--- src/rtl/fbuff_pkg.sv ---
// -----------------------------------------------------------------------------
// fbuff_pkg
// Shared types and constants for the framebuffer write path.
//   FB_ADDR_W / FB_DATA_W / FB_BE_W : default framebuffer word geometry
//   fb_write_t                      : one framebuffer write (address, data, BE),
//                                     used by line fillers and the write arbiter
//   out_state_e                     : occupancy of the arbiter output register
//   idx_width()                     : bits needed to index N requesters (>= 1)
// -----------------------------------------------------------------------------
package fbuff_pkg;

  localparam int FB_ADDR_W = 16;
  localparam int FB_DATA_W = 32;
  localparam int FB_BE_W   = FB_DATA_W / 8;

  typedef struct packed {
    logic [FB_ADDR_W-1:0] address;
    logic [FB_DATA_W-1:0] writedata;
    logic [FB_BE_W-1:0]   byteenable;
  } fb_write_t;

  typedef enum logic {
    OUT_EMPTY = 1'b0,
    OUT_FULL  = 1'b1
  } out_state_e;

  function automatic int idx_width(input int n);
    return (n > 1) ? $clog2(n) : 1;
  endfunction

endpackage

--- src/rtl/fbuff_write_arbiter_if.sv ---
// -----------------------------------------------------------------------------
// fbuff_write_arbiter_if
// Bundles the requester-side Avalon-MM write buses (packed, requester i in
// slice i) and the single framebuffer write port.
//   slave  modport : the arbiter's view (takes requests, drives the framebuffer)
//   master modport : the surroundings (requesters plus framebuffer RAM side)
// Requester-side signals:  avs_req_write / address / writedata / byteenable in,
//                          avs_req_waitrequest out (per requester)
// Framebuffer-side signals: avm_fbuff_write / address / writedata / byteenable
//                          out, avm_fbuff_waitrequest in
// -----------------------------------------------------------------------------
interface fbuff_write_arbiter_if
  import fbuff_pkg::*;
#(
  parameter int NUM_REQ = 4,
  parameter int ADDR_W  = FB_ADDR_W,
  parameter int DATA_W  = FB_DATA_W
);
  localparam int BE_W = DATA_W / 8;

  logic [NUM_REQ-1:0]        avs_req_write;
  logic [NUM_REQ*ADDR_W-1:0] avs_req_address;
  logic [NUM_REQ*DATA_W-1:0] avs_req_writedata;
  logic [NUM_REQ*BE_W-1:0]   avs_req_byteenable;
  logic [NUM_REQ-1:0]        avs_req_waitrequest;

  logic                      avm_fbuff_write;
  logic [ADDR_W-1:0]         avm_fbuff_address;
  logic [DATA_W-1:0]         avm_fbuff_writedata;
  logic [BE_W-1:0]           avm_fbuff_byteenable;
  logic                      avm_fbuff_waitrequest;

  modport slave (
    input  avs_req_write, avs_req_address, avs_req_writedata, avs_req_byteenable,
    output avs_req_waitrequest,
    output avm_fbuff_write, avm_fbuff_address, avm_fbuff_writedata,
           avm_fbuff_byteenable,
    input  avm_fbuff_waitrequest
  );

  modport master (
    output avs_req_write, avs_req_address, avs_req_writedata, avs_req_byteenable,
    input  avs_req_waitrequest,
    input  avm_fbuff_write, avm_fbuff_address, avm_fbuff_writedata,
           avm_fbuff_byteenable,
    output avm_fbuff_waitrequest
  );

endinterface

--- src/rtl/fbuff_write_arbiter_rr_pick.sv ---
// -----------------------------------------------------------------------------
// rr_pick
// Combinational round-robin picker.
//   req         : per-requester request vector
//   rr_ptr      : requester with the highest round-robin priority this cycle
//   prio_mask   : requesters that win outright whenever they request
//                 (lowest index first); all-zero gives plain round-robin
//   grant_valid : some requester is granted
//   grant       : index of the granted requester
// -----------------------------------------------------------------------------
module rr_pick
  import fbuff_pkg::*;
#(
  parameter int NUM_REQ = 4,
  parameter int IDX_W   = idx_width(NUM_REQ)
) (
  input  logic [NUM_REQ-1:0] req,
  input  logic [IDX_W-1:0]   rr_ptr,
  input  logic [NUM_REQ-1:0] prio_mask,
  output logic               grant_valid,
  output logic [IDX_W-1:0]   grant
);

  logic [NUM_REQ-1:0] prio_hit;
  int                 idx;

  assign prio_hit = req & prio_mask;

  always_comb begin
    // NOTE: every combinational output gets a default before any branch so no
    // path through the block leaves it unassigned (which would infer a latch).
    grant_valid = 1'b0;
    grant       = '0;
    idx         = 0;
    if (|prio_hit) begin
      for (int k = 0; k < NUM_REQ; k++) begin
        if (!grant_valid && prio_hit[k]) begin
          grant_valid = 1'b1;
          grant       = IDX_W'(k);
        end
      end
    end else begin
      // Walk from rr_ptr upward; rr_ptr < NUM_REQ, so one subtraction wraps.
      for (int k = 0; k < NUM_REQ; k++) begin
        idx = int'(rr_ptr) + k;
        if (idx >= NUM_REQ) idx = idx - NUM_REQ;
        if (!grant_valid && req[idx]) begin
          grant_valid = 1'b1;
          grant       = IDX_W'(idx);
        end
      end
    end
  end

endmodule

--- src/rtl/fbuff_write_arbiter.sv ---
// -----------------------------------------------------------------------------
// fbuff_write_arbiter
// Shares the framebuffer write port between NUM_REQ Avalon-MM write masters
// with round-robin arbitration and one registered output stage.
//   clk, reset : system clock; asynchronous active-high reset
//   bus        : fbuff_write_arbiter_if.slave (requester buses + fbuff port)
// Build option: define FBUFF_ARB_HOST_PRIORITY_EN to make requester 0 (host
// write-through) win whenever it requests; requesters 1..NUM_REQ-1 then share
// the round-robin among themselves.
// -----------------------------------------------------------------------------
module fbuff_write_arbiter
  import fbuff_pkg::*;
#(
  parameter int NUM_REQ = 4,
  parameter int ADDR_W  = FB_ADDR_W,
  parameter int DATA_W  = FB_DATA_W
) (
  input  logic                  clk,
  input  logic                  reset,
  fbuff_write_arbiter_if.slave  bus
);

  localparam int BE_W  = DATA_W / 8;
  localparam int IDX_W = idx_width(NUM_REQ);

  typedef struct packed {
    logic [ADDR_W-1:0] address;
    logic [DATA_W-1:0] writedata;
    logic [BE_W-1:0]   byteenable;
  } wr_t;

  out_state_e         state_q, state_d;
  wr_t                out_q, sel;
  logic [IDX_W-1:0]   rr_ptr, grant;
  logic [NUM_REQ-1:0] prio_mask;
  logic               grant_valid, can_accept, accept, advance_ptr;
  int                 sel_idx;

`ifdef FBUFF_ARB_HOST_PRIORITY_EN
  assign prio_mask   = NUM_REQ'(1);
  // Host grants do not move the pointer, so fillers keep their rotation.
  assign advance_ptr = accept && (grant != '0);
`else
  assign prio_mask   = '0;
  assign advance_ptr = accept;
`endif

  rr_pick #(
    .NUM_REQ (NUM_REQ),
    .IDX_W   (IDX_W)
  ) u_rr_pick (
    .req         (bus.avs_req_write),
    .rr_ptr      (rr_ptr),
    .prio_mask   (prio_mask),
    .grant_valid (grant_valid),
    .grant       (grant)
  );

  // A full register that drains this cycle can be refilled in the same cycle.
  assign can_accept = (state_q == OUT_EMPTY) || !bus.avm_fbuff_waitrequest;
  assign accept     = can_accept && grant_valid;

  // Only the granted slice is read, so X on idle requesters never propagates.
  always_comb begin
    sel_idx        = int'(grant);
    sel.address    = bus.avs_req_address[sel_idx*ADDR_W +: ADDR_W];
    sel.writedata  = bus.avs_req_writedata[sel_idx*DATA_W +: DATA_W];
    sel.byteenable = bus.avs_req_byteenable[sel_idx*BE_W +: BE_W];
  end

  always_comb begin
    bus.avs_req_waitrequest = '1;
    for (int i = 0; i < NUM_REQ; i++) begin
      bus.avs_req_waitrequest[i] = reset || !(accept && (grant == IDX_W'(i)));
    end
  end

  always_comb begin
    state_d = state_q;
    case (state_q)
      OUT_EMPTY: if (accept) state_d = OUT_FULL;
      OUT_FULL:  if (!bus.avm_fbuff_waitrequest) state_d = accept ? OUT_FULL : OUT_EMPTY;
      default:   state_d = OUT_EMPTY;
    endcase
  end

  always_ff @(posedge clk or posedge reset) begin
    // NOTE: state registers use non-blocking assignment so every flop samples
    // the pre-edge values regardless of statement order.
    if (reset) state_q <= OUT_EMPTY;
    else       state_q <= state_d;
  end

  always_ff @(posedge clk or posedge reset) begin
    // NOTE: the output data register is reset on purpose; the framebuffer side
    // must see all-zero fields, not stale data, straight out of reset.
    if (reset)       out_q <= '0;
    else if (accept) out_q <= sel;
  end

  always_ff @(posedge clk or posedge reset) begin
    if (reset) begin
      rr_ptr <= '0;
    end else if (advance_ptr) begin
      rr_ptr <= (grant == IDX_W'(NUM_REQ - 1)) ? '0 : grant + IDX_W'(1);
    end
  end

  assign bus.avm_fbuff_write      = (state_q == OUT_FULL);
  assign bus.avm_fbuff_address    = out_q.address;
  assign bus.avm_fbuff_writedata  = out_q.writedata;
  assign bus.avm_fbuff_byteenable = out_q.byteenable;

endmodule
--- src/flat_wrapper.sv ---
// flat-port wrapper written by rule: the top's interface ports become plain ports
module fbuff_write_arbiter_flat import fbuff_pkg::*;
#(
  parameter int NUM_REQ = 4,
  parameter int ADDR_W  = FB_ADDR_W,
  parameter int DATA_W  = FB_DATA_W
)
  (clk, reset, bus_avs_req_write, bus_avs_req_address, bus_avs_req_writedata, bus_avs_req_byteenable, bus_avs_req_waitrequest, bus_avm_fbuff_write, bus_avm_fbuff_address, bus_avm_fbuff_writedata, bus_avm_fbuff_byteenable, bus_avm_fbuff_waitrequest);
  fbuff_write_arbiter_if #(.NUM_REQ(NUM_REQ), .ADDR_W(ADDR_W), .DATA_W(DATA_W)) bus_i ();
  input  logic clk;
  input  logic reset;
  input wire logic [$bits(bus_i.avs_req_write)-1:0] bus_avs_req_write;
  input wire logic [$bits(bus_i.avs_req_address)-1:0] bus_avs_req_address;
  input wire logic [$bits(bus_i.avs_req_writedata)-1:0] bus_avs_req_writedata;
  input wire logic [$bits(bus_i.avs_req_byteenable)-1:0] bus_avs_req_byteenable;
  output wire logic [$bits(bus_i.avs_req_waitrequest)-1:0] bus_avs_req_waitrequest;
  output wire logic [$bits(bus_i.avm_fbuff_write)-1:0] bus_avm_fbuff_write;
  output wire logic [$bits(bus_i.avm_fbuff_address)-1:0] bus_avm_fbuff_address;
  output wire logic [$bits(bus_i.avm_fbuff_writedata)-1:0] bus_avm_fbuff_writedata;
  output wire logic [$bits(bus_i.avm_fbuff_byteenable)-1:0] bus_avm_fbuff_byteenable;
  input wire logic [$bits(bus_i.avm_fbuff_waitrequest)-1:0] bus_avm_fbuff_waitrequest;
  assign bus_i.avs_req_write = bus_avs_req_write;
  assign bus_i.avs_req_address = bus_avs_req_address;
  assign bus_i.avs_req_writedata = bus_avs_req_writedata;
  assign bus_i.avs_req_byteenable = bus_avs_req_byteenable;
  assign bus_avs_req_waitrequest = bus_i.avs_req_waitrequest;
  assign bus_avm_fbuff_write = bus_i.avm_fbuff_write;
  assign bus_avm_fbuff_address = bus_i.avm_fbuff_address;
  assign bus_avm_fbuff_writedata = bus_i.avm_fbuff_writedata;
  assign bus_avm_fbuff_byteenable = bus_i.avm_fbuff_byteenable;
  assign bus_i.avm_fbuff_waitrequest = bus_avm_fbuff_waitrequest;
  fbuff_write_arbiter #(.NUM_REQ(NUM_REQ), .ADDR_W(ADDR_W), .DATA_W(DATA_W)) u_core (.clk(clk), .reset(reset), .bus(bus_i));
endmodule
--- config.mk ---
export PLATFORM = asap7
export DESIGN_NAME = fbuff_write_arbiter_flat
export DESIGN_NICKNAME = d
export VERILOG_FILES = /design/src/rtl/fbuff_pkg.sv /design/src/rtl/fbuff_write_arbiter_if.sv /design/src/rtl/fbuff_write_arbiter_rr_pick.sv /design/src/rtl/fbuff_write_arbiter.sv /design/src/flat_wrapper.sv
export SDC_FILE = /design/constraint.sdc
export NUM_CORES = 1
export LEC_CHECK = 0
export ABC_CLOCK_PERIOD_IN_PS = 470
export BUFFER_PORTS_ARGS = -buffer_cell BUFx2_ASAP7_75t_R
export CORE_MARGIN = 1
export CORE_UTILIZATION = 56
export CORNER = BC
export DETAILED_ROUTE_END_ITERATION = 7
export PLACE_DENSITY = 0.87
export RECOVER_POWER = 50
export SKIP_CTS_REPAIR_TIMING = 1
export SYNTH_ARGS = -nofsm -noshare
export SYNTH_HDL_FRONTEND = slang
export SYNTH_SLANG_ARGS = --single-unit
--- constraint.sdc ---
# times in ps, capacitances in fF
create_clock -name clk -period 470 [get_ports clk]
set_clock_uncertainty 15 [all_clocks]
set_input_delay 0 -clock clk [delete_from_list [all_inputs] [get_ports clk]]
set_output_delay 0 -clock clk [all_outputs]
set_load 5 [all_outputs]
==> metrics.md, run 1 <==
| Metric | Value |
|---|---|
| Final Max Tran Viols | `56` |
| Drt pass-1 iters | `5` |
| WP data required | `a little under 500 ps` |
| Synthesized flop and latch total | `55` |
| Antenna-violating nets left | `0` |
| Worst path slowest cell | `OAI21x1` |
| GPL Wtd Cong | `~0.57` |
| Max cap viols | `1` |
| Period utilization | `0.768` |
| Slew margin rel. | `-0.219` |
| GRT overflow | `0` |
| Vias | `about 11000` |
| Critical path peak fanout | `43` |
| Avg Inst Size Synth | `between 0.1 and 0.15 um^2` |
| Final net count | `between 1000 and 1500` |
| Vias in the first global route | `around 8400` |
| Avg WL per Cell | `roughly 2.4 um` |
| Worst setup EP type | `register` |
| FMAX | `~2800 MHz` |
| Final Hold Fails | `49` |
| PwrDens | `between 10000 and 15000 nW/um^2` |
| Critical path arrival | `382 ps` |
| Failing checks | `hold timing, capacitance limit, slew limit` |
| Worst r2r src | `u_core.rr_ptr[0]` |
| Cell mode on critical path | `BUFx2` |
| Sequential Area | `about 21 um^2` |
| # setup viols final | `0` |
| Root buf cell | `BUFx4` |
| HPWL after DPL | `approximately 1900 um` |
| Critical Path Source Type | `register` |
| I/O pins | `roughly 270` |
| Max VDD drop | `between 3 and 4 mV` |
| Inserted Diodes | `0` |
| Most common cell after layout, fill and taps aside | `BUFx2` |
| Full die area | `roughly 230 um^2` |
| Yosys top cell by area | `DFFASRHQNx1` |
| Rows | `48` |
| CP Cell Sequence | `BUFx3, AO21x1, OAI21x1, BUFx3, AND4x1, BUFx2, OR4x1, BUFx2, BUFx2` |
| Leakage | `~0.076 uW` |
| Most frequent cells in the layout | `BUFx2, AND2x2, AND4x1` |
| Status | `finished with violations` |
| CTS Buf Count | `5` |
| Hold Crit Class | `input port to register` |
| Multi-input gate area | `approximately 64 um^2` |
| Final-layout fill cell count | `approximately 770` |
| Crit path largest cell delay | `between 60 and 70 ps` |
| Setup CP Type | `register to register` |
| DRT Wirelength | `~3200 um` |
| First-pass GRT wire length | `4180 um` |
| Layout area overhead | `37.5%` |
| Synth area leaders | `DFFASRHQNx1, AND2x2, AOI221x1` |
| Post-layout min period | `361 ps` |
| Mapped cell area | `95.4 um^2` |
| Clock slew at reported path FFs | `between 20 and 25 ps` |
| Detailed Route Iter0 Violations | `roughly 260` |
| Core Box Area | `169 um^2` |
| Worst skew pair latency | `around 46 ps` |
| Setup TNS | `0 ps` |
| CTS sink cnt | `55` |
| Unrepaired setup endpoints after global routing | `false` |
| Layout cell share with drive strength beyond 1 | `0.639` |
| CTS H-Tree Depth | `2` |
| Sequential-to-total area share from yosys stat | `0.219` |
| Longest Clk Path Bufs | `2` |
| Yosys top cell area share | `0.219` |
| Initial Util | `0.565` |
| Placed cells | `about 1100` |
| Largest net degree at the start of global routing | `between 100 and 150` |
| Chip width | `between 15 and 20 um` |
| Synth Instances | `slightly below 800` |
| Routed vias/inst | `roughly 8.0` |
| Drt drc | `0` |
| Slew at the pin closest to its max-slew limit | `390 ps` |
| Final Non-Filler Cells | `~1300` |
| Warnings from Yosys | `1` |
| Distinct cells, synth | `22` |
| Crit path from | `u_core.rr_ptr[0]` |
| Port buffer count | `271` |
| Die Y | `around 15 um` |
| Hold_sp | `bus_avs_req_address[31]` |
| Total GRT Usage | `0.141` |
| Hold Slack | `-18.8 ps` |
| CTS tree | `done` |
-- worst max-delay path, delay by kind of cell (launching register included) --
kind                   cells  cell delay, ps
flip-flops                 1              46
AO/OA/AOI/OAI              2             100
buffers and inverters      5             127
AND/OR/NAND/NOR            2              43
-- synth_stat cells --
| cell | number |
|---|---|
| AND2x2 | 157 |
| AND3x1 | 1 |
| AND4x1 | 104 |
| AO21x1 | 4 |
| AO21x2 | 1 |
| AO221x1 | 1 |
| AO222x2 | 52 |
| AOI221x1 | 53 |
| BUFx2 | 100 |
| BUFx3 | 3 |
| BUFx4f | 4 |
| BUFx6f | 1 |
| DFFASRHQNx1 | 55 |
| INVx1 | 59 |
| NAND2x1 | 6 |
| OA211x2 | 8 |
| OA21x2 | 50 |
| OAI21x1 | 54 |
| OR3x1 | 4 |
| OR4x1 | 53 |
| TIEHIx1 | 1 |
| XNOR2x2 | 1 |
-- worst paths after layout --
kind / to / slack, ps / cells past startpoint
setup / recovery: u_core.bus.avm_fbuff_writedata[5] / 109 / 9
hold / removal: u_core.bus.avm_fbuff_address[15] / -19 / 4
setup reg to reg: u_core.bus.avm_fbuff_writedata[5] / 109 / 9
hold reg to reg: u_core.rr_ptr[1] / 53 / 2
max in group asynchronous: u_core.bus.avm_fbuff_writedata[12] / 327 / 3
min in group asynchronous: u_core.bus.avm_fbuff_write / 55 / 3
-- where the power goes --
part | internal [uW] | switching [uW]
Combinational | 517 | 630
Clock | 51.0 | 63.9
Sequential | 289 | 29.6
Total | 857 | 723
-- through the flow --
step / hold slack, ps / setup WS [ps] / instance area (um^2) / utilization / total power [uW]
finish: -18.8 / 109 / 131 / 0.777 / 1580
global route: -19.4 / 105 / 131 / 0.777 / 1620
CTS: -51.7 / 121 / 115 / 0.681 / 1430
detailed placement: 0.828 / 145 / 114 / 0.675 / 1320
global placement: 0.254 / 148 / 114 / 0.675 / 1310
floorplan: -12.7 / 241 / 97.7 / - / 1150
-- cell type report --
| class | count | area share |
|---|---|---|
| sequential | 55 | 0.159 |
| tie | 55 | 0.0183 |
| timing repair buffer | 511 | 0.287 |
| tap | 96 | 0.0213 |
| clock buffer | 7 | 0.00701 |
| multi-input combinational | 549 | 0.487 |
| inverter | 59 | 0.0198 |
| clock inverter | 1 | 0.000556 |
-- registers in the layout, indices dropped and copies added (netlist names) --
signal	flops
u_core.bus.avm_fbuff_address	16
u_core.bus.avm_fbuff_byteenable	4
u_core.bus.avm_fbuff_write	1
u_core.bus.avm_fbuff_writedata	32
u_core.rr_ptr	2
-- metal layers --
layer  routed length, um  global-route usage
M6                     0                   0
M7                     0                   0
M2                   926               0.321
M3                  1530               0.263
M4                   479              0.0452
M5                   221              0.0676
-- logic make-up (layout without fill, tap and decap cells) --
logic type / Yosys count / in the layout / synth area share
AND/OR/NAND/NOR: 325 / 325 / 0.322
AO/OA/AOI/OAI: 223 / 223 / 0.344
buffers and inverters: 167 / 578 / 0.113
flip-flops: 55 / 55 / 0.219
other: 1 / 55 / 0.000459
XOR/XNOR: 1 / 1 / 0.00168
No activity file was read; power rests on OpenSTA's default activity.
==> inputs of run 2 (changes only) <==
--- a/config.mk
+++ b/config.mk
@@ -5,13 +5,13 @@
 export SDC_FILE = /design/constraint.sdc
 export NUM_CORES = 1
 export LEC_CHECK = 0
-export ABC_CLOCK_PERIOD_IN_PS = 470
+export ABC_CLOCK_PERIOD_IN_PS = 330
 export BUFFER_PORTS_ARGS = -buffer_cell BUFx2_ASAP7_75t_R
 export CORE_MARGIN = 1
-export CORE_UTILIZATION = 56
+export CORE_UTILIZATION = 47
 export CORNER = BC
 export DETAILED_ROUTE_END_ITERATION = 7
-export PLACE_DENSITY = 0.87
+export PLACE_DENSITY = 0.78
 export RECOVER_POWER = 50
 export SKIP_CTS_REPAIR_TIMING = 1
 export SYNTH_ARGS = -nofsm -noshare
==> constraint.sdc (replaced) <==
# times in ps, capacitances in fF
create_clock -name clk -period 330 [get_ports clk]
set_clock_uncertainty 15 [all_clocks]
set_input_delay 0 -clock clk [delete_from_list [all_inputs] [get_ports clk]]
set_output_delay 0 -clock clk [all_outputs]
set_load 5 [all_outputs]
==> metrics.md, run 2 (synthesis gave the netlist of run 1 again) <==
| Metric | Value |
|---|---|
| Slew margin rel. | `-0.185 (was -0.219)` |
| Period utilization | `0.937` |
| FMAX | `approximately 3200 MHz` |
| Initial Util | `0.478 (was 0.565)` |
| Detailed Route Iter0 Violations | `376 (was 264)` |
| Crit path from | `u_core.rr_ptr[1] (was u_core.rr_ptr[0])` |
| Max cap viols | `1 (unchanged)` |
| Critical path peak fanout | `26 (was 43)` |
| Total power | `2250 uW (was 1580 uW)` |
| PwrDens | `16900 nW/um^2 (was 12100 nW/um^2)` |
| Longest Clk Path Bufs | `2 (unchanged)` |
| Final Max Tran Viols | `56 (unchanged)` |
| Die Y | `16.2 um (was 15.0 um)` |
| Clock slew at reported path FFs | `29 ps (was 25 ps)` |
| Final Hold Fails | `49 (unchanged)` |
| GPL Wtd Cong | `0.574 (about the same)` |
| Final Non-Filler Cells | `1354 (was 1333)` |
| Placed cells | `1119 (was 1102)` |
| Inserted Diodes | `0 (unchanged)` |
| First-pass GRT wire length | `4240 um (was 4180 um)` |
| Critical path arrival | `294 ps (was 382 ps)` |
| Worst r2r src | `u_core.rr_ptr[1] (was u_core.rr_ptr[0])` |
| Switching power | `1030 uW (was 723 uW)` |
| Hold Crit Class | `input port to register (unchanged)` |
| Leakage | `0.0772 uW (was 0.0757 uW)` |
| Failing checks | `hold timing, capacitance limit, slew limit (unchanged)` |
| DRT Wirelength | `3100 um (was 3160 um)` |
| Setup CP Type | `register to output pin (was register to register)` |
| Most frequent cells in the layout | `BUFx2, AND2x2, AND4x1 (unchanged)` |
| HPWL after DPL | `1960 um (was 1890 um)` |
| CTS Buf Count | `5 (unchanged)` |
| Logic pwr share | `0.730 (was 0.726)` |
| Critical Path Source Type | `register (unchanged)` |
| Root buf cell | `BUFx4 (unchanged)` |
| Layout area overhead | `39.3% (was 37.5%)` |
| Core Box Area | `199 um^2 (was 169 um^2)` |
| Hold Slack | `-21.1 ps (was -18.8 ps)` |
| GRT overflow | `0 (unchanged)` |
| Drt drc | `0 (unchanged)` |
| Layout cell share with drive strength beyond 1 | `0.643 (was 0.639)` |
| Max VDD drop | `4.67 mV (was 3.80 mV)` |
| CTS H-Tree Depth | `2 (unchanged)` |
| Worst skew pair latency | `48 ps (was 46 ps)` |
| I/O pins | `272 (unchanged)` |
| Full die area | `264 um^2 (was 226 um^2)` |
| Routed vias/inst | `7.73 (was 7.98)` |
| Int Pwr | `1220 uW (was 857 uW)` |
| Chip width | `16.2 um (was 15.0 um)` |
| Final net count | `1464 (was 1451)` |
| Clock power frac | `0.068 (was 0.073)` |
| Drt pass-1 iters | `4 (was 5)` |
| Vias in the first global route | `8458 (was 8384)` |
| Switching Fraction | `0.457 (was 0.458)` |
| Avg WL per Cell | `2.29 um (was 2.37 um)` |
| Slew at the pin closest to its max-slew limit | `379 ps (was 390 ps)` |
| Total GRT Usage | `0.124 (was 0.141)` |
| Status | `finished with violations (unchanged)` |
| Largest net degree at the start of global routing | `113 (unchanged)` |
| # setup viols final | `0 (unchanged)` |
| Vias | `10500 (was 10600)` |
| WP data required | `315 ps (was 491 ps)` |
| Unrepaired setup endpoints after global routing | `false (unchanged)` |
| Port buffer count | `271 (unchanged)` |
| Max reg flops | `32 (unchanged)` |
| Hold_sp | `bus_avs_req_writedata[49] (was bus_avs_req_address[31])` |
| Setup TNS | `0 ps (unchanged)` |
| Antenna-violating nets left | `0 (unchanged)` |
| Worst setup EP type | `output pin (was register)` |
| Most common cell after layout, fill and taps aside | `BUFx2 (unchanged)` |
| Flop pwr share | `0.202 (about the same)` |
| Final-layout fill cell count | `1028 (was 767)` |
| CTS sink cnt | `55 (unchanged)` |
| Rows | `52 (was 48)` |
| CTS tree | `done (unchanged)` |
| Post-layout min period | `slightly above 300 ps` |
-- run 2: final timing paths --
| check | to | slack, ps | depth (start not counted) |
|---|---|---|---|
| worst min-delay path | u_core.bus.avm_fbuff_writedata[17] | -21 | 4 |
| max in group asynchronous | u_core.bus.avm_fbuff_writedata[13] | 178 | 4 |
| min in group asynchronous | u_core.bus.avm_fbuff_byteenable[1] | 61 | 4 |
| worst max register to register | u_core.bus.avm_fbuff_writedata[11] | 24 | 7 |
| worst max-delay path | bus_avs_req_waitrequest[3] | 21 | 6 |
| worst min register to register | u_core.rr_ptr[1] | 52 | 2 |
-- run 2: final cells by class --
type                    instances  area (um^2)  area share
well taps                     104         3.03      0.0228
flip-flops and latches         55         20.8       0.157
tie cells                      55         2.41      0.0181
clock inverters                 1       0.0875    0.000658
multi-input cells             549         63.8       0.480
repair buffers                524         39.3       0.296
inverters                      59         2.60      0.0195
clock buffers                   7        0.816     0.00615
-- run 2: metrics by stage --
| stage | instance area, um^2 | utilization | hold WS (ps) | setup slack (ps) |
|---|---|---|---|---|
| 6_report | 133 | 0.666 | -21.1 | 20.8 |
| 5_1_grt | 133 | 0.666 | -20.7 | 9.44 |
| 4_1_cts | 116 | 0.583 | -51.6 | 23.2 |
| 3_5_place_dp | 115 | 0.579 | 1.31 | 59.5 |
| 3_3_place_gp | 115 | 0.579 | 0.573 | 62.2 |
| 2_1_floorplan | 97.7 | - | -12.7 | 101 |
-- run 2: per-layer routing --
layer	GRT usage	routed length (um)	vias up
M1	-	-	3860
M4	0.0465	410	177
M6	0	0	0
M5	0.0566	208	0
M7	0	0	-
M2	0.279	999	5491
M3	0.226	1480	943
-- run 2: critical path: stages, from the launching register on --
cell,delay [ps]
DFFASRHQNx1,66
AND2x2,26
AO21x2,39
AO221x1,31
BUFx3,32
OR3x1,27
BUFx2,20
-- run 2: power groups by stage --
stage	clock network (uW)	logic (uW)	registers [uW]
floorplan	0	1180	450
global placement	0	1420	458
global route	160	1690	458
CTS	156	1430	452
detailed placement	0	1430	460
finish	154	1640	453
